--- src/rtl/ram_arbiter_pkg.sv ---
// ram_arbiter_pkg: shared constants for the RAM arbiter and its legality checker
package ram_arbiter_pkg;
  localparam logic [1:0] MODE_BYTE = 2'b00;
  localparam logic [1:0] MODE_HALF = 2'b01;
  localparam logic [1:0] MODE_WORD = 2'b10;
  localparam logic [1:0] IDLE      = 2'd0;
  localparam logic [1:0] ACCESS    = 2'd1;
  localparam logic [1:0] RESP      = 2'd2;
  localparam logic       PORT_A    = 1'b0;
  localparam logic       PORT_B    = 1'b1;
endpackage

--- src/rtl/ram_access_check.sv ---
// ram_access_check: size/alignment legality of a RAM access
module ram_access_check
  import ram_arbiter_pkg::*;
(
  input  logic [1:0] mode_i,
  input  logic [1:0] addr_lo_i,
  output logic       ok_o
);
  assign ok_o = (mode_i == MODE_BYTE) ||
                (mode_i == MODE_HALF && !addr_lo_i[0]) ||
                (mode_i == MODE_WORD && addr_lo_i == 2'b00);
endmodule

--- src/rtl/ram_arbiter.sv ---
// ram_arbiter: round-robin two-port sequencer for the shared data RAM
module ram_arbiter
  import ram_arbiter_pkg::*;
#(
  parameter int ADDR_W = 12,
  parameter int DATA_W = 32,
  parameter int CNT_W  = 16
) (
  input  logic              clk,
  input  logic              clr,
  input  logic              a_req,
  input  logic              a_we,
  input  logic [1:0]        a_mode,
  input  logic [ADDR_W-1:0] a_addr,
  input  logic [DATA_W-1:0] a_wdata,
  output logic              a_ack,
  output logic [DATA_W-1:0] a_rdata,
  output logic              a_err,
  input  logic              b_req,
  input  logic              b_we,
  input  logic [1:0]        b_mode,
  input  logic [ADDR_W-1:0] b_addr,
  input  logic [DATA_W-1:0] b_wdata,
  output logic              b_ack,
  output logic [DATA_W-1:0] b_rdata,
  output logic              b_err,
  output logic [ADDR_W-1:0] ram_addr,
  output logic [DATA_W-1:0] ram_wdata,
  output logic [1:0]        ram_mode,
  output logic              ram_we,
  output logic              ram_sel,
  input  logic [DATA_W-1:0] ram_rdata,
  output logic [CNT_W-1:0]  a_cnt,
  output logic [CNT_W-1:0]  b_cnt
);
  logic [1:0]        state_q, state_d;
  logic              last_q, last_d;
  logic [ADDR_W-1:0] addr_q, addr_d;
  logic [DATA_W-1:0] wdata_q, wdata_d;
  logic [1:0]        mode_q, mode_d;
  logic              we_q, we_d, sel_q, sel_d;
  logic              a_ack_q, a_ack_d, b_ack_q, b_ack_d;
  logic              a_err_q, a_err_d, b_err_q, b_err_d;
  logic [DATA_W-1:0] a_rdata_q, a_rdata_d, b_rdata_q, b_rdata_d;
  logic [CNT_W-1:0]  a_cnt_q, a_cnt_d, b_cnt_q, b_cnt_d;
  logic              win, ok, go, in_acc, in_resp, a_cap, b_cap, a_inc, b_inc;
  logic [1:0]        w_mode;
  logic [ADDR_W-1:0] w_addr;
  logic [DATA_W-1:0] w_wdata, rd_val;
  logic              w_we;

  // On a tie the port that did not win last time is served
  assign win     = (a_req & b_req) ? ~last_q : b_req;
  assign w_mode  = (win == PORT_B) ? b_mode  : a_mode;
  assign w_addr  = (win == PORT_B) ? b_addr  : a_addr;
  assign w_wdata = (win == PORT_B) ? b_wdata : a_wdata;
  assign w_we    = (win == PORT_B) ? b_we    : a_we;

  ram_access_check u_check (
    .mode_i   (w_mode),
    .addr_lo_i(w_addr[1:0]),
    .ok_o     (ok)
  );

  // sel_q doubles as the registered legality flag of the access in flight
  always_comb begin
    go        = (state_q == IDLE) && (a_req || b_req);
    in_acc    = (state_q == ACCESS);
    in_resp   = (state_q == RESP);
    state_d   = go ? ACCESS : in_acc ? RESP : IDLE;
    last_d    = go ? win : last_q;
    addr_d    = go ? w_addr : addr_q;
    wdata_d   = go ? w_wdata : wdata_q;
    mode_d    = go ? w_mode : mode_q;
    sel_d     = go & ok;
    we_d      = go & ok & w_we;
    rd_val    = (sel_q & ~we_q) ? ram_rdata : '0;
    a_cap     = in_acc & (last_q == PORT_A);
    b_cap     = in_acc & (last_q == PORT_B);
    a_rdata_d = a_cap ? rd_val : a_rdata_q;
    b_rdata_d = b_cap ? rd_val : b_rdata_q;
    a_err_d   = a_cap ? ~sel_q : a_err_q;
    b_err_d   = b_cap ? ~sel_q : b_err_q;
    a_ack_d   = a_cap;
    b_ack_d   = b_cap;
    a_inc     = in_resp & (last_q == PORT_A) & ~a_err_q & ~&a_cnt_q;
    b_inc     = in_resp & (last_q == PORT_B) & ~b_err_q & ~&b_cnt_q;
    a_cnt_d   = a_cnt_q + CNT_W'(a_inc);
    b_cnt_d   = b_cnt_q + CNT_W'(b_inc);
  end

  always_ff @(posedge clk) begin
    if (clr) begin
      state_q   <= IDLE;
      last_q    <= PORT_B;
      addr_q    <= '0;
      wdata_q   <= '0;
      mode_q    <= '0;
      we_q      <= 1'b0;
      sel_q     <= 1'b0;
      a_ack_q   <= 1'b0;
      b_ack_q   <= 1'b0;
      a_err_q   <= 1'b0;
      b_err_q   <= 1'b0;
      a_rdata_q <= '0;
      b_rdata_q <= '0;
      a_cnt_q   <= '0;
      b_cnt_q   <= '0;
    end else begin
      state_q   <= state_d;
      last_q    <= last_d;
      addr_q    <= addr_d;
      wdata_q   <= wdata_d;
      mode_q    <= mode_d;
      we_q      <= we_d;
      sel_q     <= sel_d;
      a_ack_q   <= a_ack_d;
      b_ack_q   <= b_ack_d;
      a_err_q   <= a_err_d;
      b_err_q   <= b_err_d;
      a_rdata_q <= a_rdata_d;
      b_rdata_q <= b_rdata_d;
      a_cnt_q   <= a_cnt_d;
      b_cnt_q   <= b_cnt_d;
    end
  end

  assign ram_addr  = addr_q;
  assign ram_wdata = wdata_q;
  assign ram_mode  = mode_q;
  assign ram_we    = we_q;
  assign ram_sel   = sel_q;
  assign a_ack     = a_ack_q;
  assign b_ack     = b_ack_q;
  assign a_err     = a_err_q;
  assign b_err     = b_err_q;
  assign a_rdata   = a_rdata_q;
  assign b_rdata   = b_rdata_q;
  assign a_cnt     = a_cnt_q;
  assign b_cnt     = b_cnt_q;
endmodule

--- config.mk ---
export PLATFORM = ihp-sg13g2
export DESIGN_NAME = ram_arbiter
export DESIGN_NICKNAME = d
export VERILOG_FILES = /design/src/rtl/ram_arbiter_pkg.sv /design/src/rtl/ram_access_check.sv /design/src/rtl/ram_arbiter.sv
export SDC_FILE = /design/constraint.sdc
export NUM_CORES = 1
export LEC_CHECK = 0
export BUFFER_PORTS_ARGS = -buffer_cell sg13g2_buf_1
export CAP_MARGIN = 25
export CORE_UTILIZATION = 40
export DETAILED_ROUTE_END_ITERATION = 8
export PLACE_DENSITY = 0.7
export SLEW_MARGIN = 25
export SYNTH_ARGS = -nofsm -noshare
export SYNTH_HDL_FRONTEND = slang
export SYNTH_SLANG_ARGS = --single-unit
--- constraint.sdc ---
create_clock -name clk -period 3.2 [get_ports clk]
set_input_delay 0.32 -clock clk [delete_from_list [all_inputs] [get_ports clk]]
set_output_delay 0.32 -clock clk [all_outputs]
set_load 0.01 [all_outputs]
Word-level counts from Yosys, hierarchy flattened
Cells that the tools add are included.
{ "totals": {"wordCells": 62, "reg_bits": 151} }
{ "classes": {"bitwise_logic": 17, "n_reduce_logical": 15, "n_addsub": 2, "mux": 8, "n_eq_ne": 4} }
{ "ops": {"columns": ["operator", "count"], "rows": [
  ["32-bit two-way mux", 2],
  ["16-bit by 1-bit adder with 16-bit output", 2],
  ["16-bit AND reduction", 2],
  ["1-bit AND", 12],
  ["12-bit two-way mux", 1],
  ["2-bit zero test", 3],
  ["1-bit inverter", 5],
  ["2-bit by 1-bit == test with 1-bit output (second input constant)", 2],
  ["2-bit == test (second input constant)", 2],
  ["2-bit two-way mux", 2],
  ["1-bit logical AND", 3],
  ["1-bit zero test", 3],
  ["1-bit logical OR", 3],
  ["1-bit two-way mux", 3],
  ["2-bit OR reduction", 1]
]} }

Logic depth before layout (Yosys ltp)
Gate-level depths: netlist of run 1.
{ "logic_depth": {"depth_word": 9, "depth_mapped": 8} }

Hierarchy
A second synthesis of run 1 with hierarchy kept.
{ "unflattened": {"cells_unflattened": 770, "hier_area_um2": 13281.4} }
{ "modules_own_cells": {"columns": ["module", "area_per_inst_um2", "cells_each", "seq_area_each_um2", "n_inst"], "rows": [
  ["ram_arbiter", 13246.9, 767, 7397.3, 1],
  ["ram_access_check", 34.5, 3, 0.0, 1]
]} }

Least setup slack after synthesis of run 1
No wires, ideal clock.
{ "synth_path": {"path_kind": "reg2reg", "start": "reg a_cnt_q[1] (netlist: a_cnt[1])", "end": "reg a_cnt_q[10] (netlist: a_cnt[10])", "setup_ns": 0.122, "setup_slack_ns": 2.087, "arrival_ns": 0.991, "stages_incl_launch_ff": 7, "path_cell_list": "dfrbpq_1 and4_1 buf_2 nand3_1 buf_4 nor4_1 mux2_1"} }
{ "synth_via": {"elab_chain_cells": 4} }
{ "synth_rtl": {"columns": ["element", "line_no", "text"], "rows": [
  ["from (decl)", "ram_arbiter.sv:45", "logic [CNT_W-1:0] a_cnt_q, a_cnt_d, b_cnt_q, b_cnt_d;"],
  ["from (signal assigned)", "ram_arbiter.sv:123", "a_cnt_q <= a_cnt_d;"],
  ["16-bit AND reduction", "ram_arbiter.sv:86", "a_inc = in_resp & (last_q == PORT_A) & ~a_err_q & ~&a_cnt_q;"],
  ["1-bit zero test", "ram_arbiter.sv:86", null],
  ["1-bit AND", "ram_arbiter.sv:86", null],
  ["16-bit by 1-bit adder with 16-bit output *", "ram_arbiter.sv:88", "a_cnt_d = a_cnt_q + CNT_W'(a_inc);"]
]} }
Every way passes the cells marked *; elsewhere a longest branch is shown, timed or not.
A chain may end at the register's enable or synchronous reset.

Worst setup path in the final report of run 1
{ "layout_path": {"start": "reg sel_q (netlist: ram_sel)", "end": "reg b_rdata_q[15] (netlist: b_rdata[15])"} }
{ "layout_via": {"elab_chain_cells": 2} }
{ "layout_rtl": {"columns": ["element", "line_no", "text"], "rows": [
  ["from (decl)", "ram_arbiter.sv:41", "logic we_q, we_d, sel_q, sel_d;"],
  ["from (signal assigned)", "ram_arbiter.sv:116", "sel_q <= sel_d;"],
  ["1-bit AND", "ram_arbiter.sv:77", "rd_val = (sel_q & ~we_q) ? ram_rdata : '0;"],
  ["32-bit two-way mux", "ram_arbiter.sv:77", null],
  ["to (signal assigned)", "ram_arbiter.sv:122", "b_rdata_q <= b_rdata_d;"],
  ["to (decl)", "ram_arbiter.sv:44", "logic [DATA_W-1:0] a_rdata_q, a_rdata_d, b_rdata_q, b_rdata_d;"]
]} }
Every way passes these cells.

==> results of run 1 <==
[where the power goes]
group          switching, W  total, W  internal, W
Sequential        0.0000333   0.00269      0.00266
Clock              0.000676   0.00217      0.00149
Combinational      0.000251  0.000391     0.000140
Total              0.000960   0.00525      0.00429
[registers in the layout, summed over array words and instances, names as in the netlist]
register   count
b_rdata       32
ram_wdata     32
a_ack          1
b_cnt         16
b_ack          1
ram_mode       2
ram_sel        1
a_rdata       32
last_q         1
b_err          1
ram_we         1
ram_addr      12
a_cnt         16
a_err          1
state_q        2
[worst max-delay path, stage by stage, from the launching register on]
cell,delay [ns]
sg13g2_dfrbpq_1,0.20
sg13g2_nor2b_1,0.32
sg13g2_buf_1,0.20
sg13g2_buf_1,0.15
sg13g2_buf_1,0.19
sg13g2_buf_1,0.20
sg13g2_nand3_1,0.11
sg13g2_a21oi_1,0.09
[metrics by stage]
stage	instance area [µm²]	hold WS, ns	std cells	power [W]
floorplan	15100	0.300	1045	0.00294
global placement	17200	0.285	1336	0.00309
detailed placement	17200	0.289	1336	0.00310
CTS	18700	0.0929	1394	0.00528
global route	18700	0.111	1394	0.00542
finish	18700	0.139	1394	0.00525
[cell families after synthesis]
family,Yosys count,synth area share (%)
other,1,0.0516
AO/OA/AOI/OAI,142,9.35
buffers and inverters,141,7.09
multiplexers,17,2.19
AND/OR/NAND/NOR,443,28.7
flip-flops,151,52.6
[layout by cell type (no fill, tap or decap), types with 6 or more instances in the layout]
| cell | netlist | layout |
|---|---|---|
| sg13g2_a21oi_1 | 128 | 128 |
| sg13g2_nor2_1 | 78 | 78 |
| sg13g2_nor2b_1 | 17 | 17 |
| sg13g2_inv_1 | 59 | 68 |
| sg13g2_buf_1 | 55 | 372 |
| sg13g2_nand4_1 | 6 | 6 |
| sg13g2_dfrbpq_1 | 151 | 151 |
| sg13g2_buf_16 | 0 | 16 |
| sg13g2_mux2_1 | 17 | 17 |
| sg13g2_and3_1 | 49 | 49 |
| sg13g2_nor3_1 | 107 | 107 |
| sg13g2_o21ai_1 | 8 | 8 |
| sg13g2_nor4_1 | 11 | 11 |
| sg13g2_tiehi | 1 | 151 |
| sg13g2_nand3_1 | 76 | 76 |
| sg13g2_nand2_1 | 73 | 73 |
| sg13g2_buf_8 | 1 | 33 |
[final cells by class]
| class | instances | share of cell area [%] |
|---|---|---|
| sequential | 151 | 39.5 |
| multi-input combinational | 602 | 30.2 |
| timing repair buffer | 373 | 14.5 |
| clock buffer | 49 | 8.03 |
| tie | 151 | 5.85 |
| inverter | 59 | 1.71 |
| clock inverter | 9 | 0.262 |
[path summary, 6_finish.rpt]
check                                               from                       end  slack [ns]
worst max-delay path                  ram_sel$_SDFF_PP0_  b_rdata[15]$_SDFFE_PP0P_        1.61
worst min-delay path                       ram_rdata[25]  b_rdata[25]$_SDFFE_PP0P_        0.14
worst max register to register        ram_sel$_SDFF_PP0_  b_rdata[15]$_SDFFE_PP0P_        1.61
worst min register to register  b_rdata[20]$_SDFFE_PP0P_  b_rdata[20]$_SDFFE_PP0P_        0.29
[per-layer routing]
layer	vias up	global-route usage, %	wire length (µm)
Metal2	3348	20.6	16500
Metal4	2	0.0621	331
Metal1	4012	-	-
Metal5	-	0	3
Metal3	64	15.5	16800
==> impl_metrics.ini, run 1 <==
[run_status]
run_status = finished, violations left
failed_checks = fanout limit

[timing]
final_period_minus_worst_setup_slack_ns = 1.59
period_share_pct = 49.6
fanout_violations = 1
maxClockFrequency_ghz = 0.629
fin_setup_tns_ns = 0
worst_slack_ns = 1.61
setup_viol = 0
slew_violations = 0
worst_tran_pin_value_ns = 0.443
finClkSkew_ns = 0.00690
rsz_0062_raised_after_global_routing = no
max_slew_margin_pct = 82.3
hold_viol = 0

[floorplanning]
core.rowCount = 49
x_dimension_of_the_die_um = 222
die-area_um2 = 49500
tapCellCount = 0
die_h_um = 222
initial_core_util_pct = 40.6
ioPinCount = 278
core_area_um2 = 34600

[routing]
wire_per_inst_um = 24.1
detail_route.drc_violations = 0
antenna_left = 0
total_via_count_after_detailed_routing = 7426
first_iter_violations = 328
average_vias_per_placed_instance = 5.33
detailedRoute.firstPassIterationCount = 4
drt_wl_total_um = 33600

[layout]
layout.filler_cells = 2017
post_route_cells_drive_above_1_share_pct = 4.30
finish.utilization_pct = 54.2
n_antenna_cell = 0
area_delta_synth_final_pct = 33.3
layout.nets = 1517
layout.area.seq_um2 = 7400
multiInputGateArea_um2 = 5650

[logic_synthesis]
synth.top_cells.by_count = sg13g2_dfrbpq_1, sg13g2_a21oi_1, sg13g2_nor3_1
post_synth.cell_area_avg_um2 = 15.7
synthFlopType = sg13g2_dfrbpq_1
synth-seq-area-share_pct = 52.6
yosysWarnings = 1
yosysMostFrequentCell = sg13g2_dfrbpq_1
synth.ff_latch_count = 151
library_cell_occupying_the_most_area_in_the_post_synthesis_netlist = sg13g2_dfrbpq_1
post_synth_inst_count = 895
number_of_library_cell_types_mapped_by_synthesis = 33
synth_largest_type_area_fraction_pct = 52.6
ys_top_cells_by_area = sg13g2_dfrbpq_1, sg13g2_a21oi_1, sg13g2_nor3_1
post_synth_instance_area_um2 = 14100

[global_routing]
grt_start_max_net_pins = 17
first_global_vias = 7934
global_route.usage.total_pct = 8.91
antenna_found_initial = 0
grt_overflow = 0
wire_length_of_the_first_global_routing_pass_um = 51700

[critical_path]
worst_reg_to_reg_cells = 7
startpoint_type = flop
worst_ep_arrival_time_ns = 1.83
crit_required_ns = 3.44
crit_type = reg2reg
worst-path-max-fanout = 8
critPathCaptureType = flop

[pwr]
vdd.ir_drop.worst_mv = 4.93
power.leakage_nw = 1070
power_density_nw_per_um2 = 280

[cts]
post_cts_resize_count = 0
clock_tree.buffer_depth = 3
worst_setup_hold_path_clk_slew_ns = 0.03
cts_post_setup_buffers_inserted = 0
cts-buffers-inserted = 49
clock_sink_count = 151
clock_latency_ns = 0.37
cts.hold.buffers_added = 0
tritoncts = done
cts_htree_levels = 5
clock-root-buffer = sg13g2_buf_8

[min_path]
min_path_type = in2reg
whs_path_depth = 3

[place]
finalWeightedCongestion = 0.616
dp_worst_setup_slack_ns = 1.52
place_hpwl_um = 27100
buffer_ports.inserted = 277

[flow_run]
drv_cap = 0
No activity file was read; power rests on OpenSTA's default activity.
==> run 2: changes to the inputs <==
ABC_AREA = 1   (was default)
PLACE_DENSITY = 0.72   (was 0.7)
clock period = 1.5 ns   (was 3.2 ns; I/O delays follow)
==> run 2 against run 1 <==
The flow still finishes with violations (fanout limit). Via count decreased by 7.3%. Clock-buffer cell count unchanged. Hold slack got worse by 0.12 ns. Critical endpoint is now a_cnt[15]$_SDFF_PP0_. Final area decreased by 1.1%. Combinational power increased by 140%. Sequential share of layout area increased by 0.42 points. Global-route usage increased by 0.24 points. Routed wire length decreased by 7.1%. Largest power group unchanged. Critical path type unchanged. Clock power increased by 110%. Core utilization increased by 6.3 points.
==> impl_metrics.ini, run 2 <==
[cts]
clock_tree.buffer_depth = 3
worst_setup_hold_path_clk_slew_ns = 0.02
clock_sink_count = 151
clock-root-buffer = sg13g2_buf_8
tritoncts = done
cts-buffers-inserted = 49
clock_latency_ns = 0.37
cts_htree_levels = 5

[timing]
finClkSkew_ns = 0.0149
fin_setup_tns_ns = 0
slew_violations = 0
fanout_violations = 1
hold_viol = 0
period_share_pct = 90.2
rsz_0062_raised_after_global_routing = no
final_period_minus_worst_setup_slack_ns = 1.35
maxClockFrequency_ghz = 0.739
max_slew_margin_pct = 86.5
setup_viol = 0
worst_tran_pin_value_ns = 0.339
final.hold.worst_slack_ns = 0.0158

[global_routing]
global_route.usage.total_pct = 9.15
wire_length_of_the_first_global_routing_pass_um = 47400
first_global_vias = 7077
grt_start_max_net_pins = 17
antenna_found_initial = 0
grt_overflow = 0

[layout]
layout.nets = 1467
multiInputGateArea_um2 = 4480
post_route_cells_drive_above_1_share_pct = 5.80
n_antenna_cell = 0
layout_common_cells = sg13g2_buf_1, sg13g2_dfrbpq_1, sg13g2_tiehi
layout.filler_cells = 1613
layout.area.seq_um2 = 7400
mostFrequentLayoutCell = sg13g2_buf_1
area_delta_synth_final_pct = 48.7

[logic_synthesis]
post_synth.cell_area_avg_um2 = 16.4
synth.ff_latch_count = 151
ys_top_cells_by_area = sg13g2_dfrbpq_1, sg13g2_o21ai_1, sg13g2_a21oi_1
post_synth_instance_area_um2 = 12500
yosysWarnings = 1
synthFlopType = sg13g2_dfrbpq_1
synth-seq-area-share_pct = 59.4
number_of_library_cell_types_mapped_by_synthesis = 25
synth_largest_type_area_fraction_pct = 59.4
library_cell_occupying_the_most_area_in_the_post_synthesis_netlist = sg13g2_dfrbpq_1
yosysMostFrequentCell = sg13g2_dfrbpq_1
synth.top_cells.by_count = sg13g2_dfrbpq_1, sg13g2_o21ai_1, sg13g2_a21oi_1
post_synth_inst_count = 760

[critical_path]
crit_required_ns = 1.74
critPathCaptureType = flop
critPathSlowestCell = sg13g2_nor3_2
slowest_cell_delay_on_critical_path_ns = 0.23
startpoint_type = flop
crit_type = reg2reg
worst-path-max-fanout = 6
crit_path_cell_trace = nor2_1, nand3_1, nor3_2, nand3_1, nor3_2, nand3_1, a21oi_1
critical-path-top-cell-by-count = sg13g2_nand3_1
worst_ep_arrival_time_ns = 1.59

[routing]
detail_route.drc_violations = 0
antenna_left = 0
wire_per_inst_um = 23.2
drt_wl_total_um = 31200
detailedRoute.firstPassIterationCount = 5
average_vias_per_placed_instance = 5.12
first_iter_violations = 275
total_via_count_after_detailed_routing = 6885

[pwr]
power_density_nw_per_um2 = 612
power.leakage_nw = 876
vdd.ir_drop.worst_mv = 11.4

[min_path]
min_path_type = in2reg

[floorplanning]
x_dimension_of_the_die_um = 212
die-area_um2 = 44700
core_area_um2 = 30600
tapCellCount = 0
core.rowCount = 46
die_h_um = 212
ioPinCount = 278
initial_core_util_pct = 40.7

[place]
place_hpwl_um = 24300
buffer_ports.inserted = 277
finalWeightedCongestion = 0.613

[flow_run]
drv_cap = 0

[run_status]
failed_checks = fanout limit
run_status = finished, violations left
[run 2: routing by layer]
layer / up-vias / GRT usage, % / wire [µm]
Metal2: 3071 / 23.1 / 16500
Metal1: 3668 / - / -
Metal3: 146 / 14.3 / 13700
Metal4: 0 / 0.138 / 933
Metal5: - / 0 / 0
[run 2: path summary, 6_finish.rpt]
check	from	end	slack (ns)	cells past startpoint
hold reg to reg	ram_wdata[31]$_SDFFE_PP0P_	ram_wdata[31]$_SDFFE_PP0P_	0.28	2
setup reg to reg	last_q$_SDFFE_PP1P_	a_cnt[15]$_SDFF_PP0_	0.15	7
setup / recovery	last_q$_SDFFE_PP1P_	a_cnt[15]$_SDFF_PP0_	0.15	7
hold / removal	a_wdata[14]	ram_wdata[14]$_SDFFE_PP0P_	0.02	3
[run 2: through the flow]
step	instances	util, %	area (µm²)	setup slack (ns)	power (W)
floorplan	910	-	13500	0.288	0.00633
global placement	1219	51.9	15900	0.148	0.00673
detailed placement	1220	52.0	15900	0.119	0.00674
CTS	1337	60.2	18400	0.104	0.0114
global route	1344	60.5	18500	0.00674	0.0117
finish	1344	60.5	18500	0.147	0.0113
[run 2: cells by family (layout without fill, tap and decap cells)]
| logic type | Yosys count | in the layout | share of synthesized area, % |
|---|---|---|---|
| and+or+nand+nor | 277 | 277 | 18.1 |
| AOI/OAI and AO/OA | 240 | 240 | 17.5 |
| DFF | 151 | 151 | 59.4 |
| buffers and inverters | 89 | 523 | 4.70 |
| muxes | 2 | 2 | 0.291 |
| other | 1 | 151 | 0.0582 |
[run 2: worst max-delay path, delay by kind of cell (launching register included)]
| family | cells | cell delay [ns] |
|---|---|---|
| AO/OA/AOI/OAI | 1 | 0.08 |
| flip-flops | 1 | 0.21 |
| AND/OR/NAND/NOR | 6 | 0.92 |
[run 2: repair_timing]
item	CTS	global route
endpoints found under the hold margin	86	4
hold buffers	59	4
endpoints found under the setup margin	0	3
gates resized for setup	0	2
setup buffers	0	3
[run 2: power by group]
part / internal, W / switching (W) / total [W]
clock: 0.00318 / 0.00136 / 0.00454
sequential: 0.00578 / 0.0000879 / 0.00587
combinational: 0.000408 / 0.000532 / 0.000940
total: 0.00937 / 0.00198 / 0.0113
[run 2: final cells by class]
cell class / instances / share of cell area [%]
Timing Repair Buffer: 427 / 20.5
Clock inverter: 9 / 0.264
Sequential cell: 151 / 39.9
Tie cell: 151 / 5.91
Inverter: 38 / 1.16
Clock buffer: 49 / 8.12
Multi-Input combinational cell: 519 / 24.2
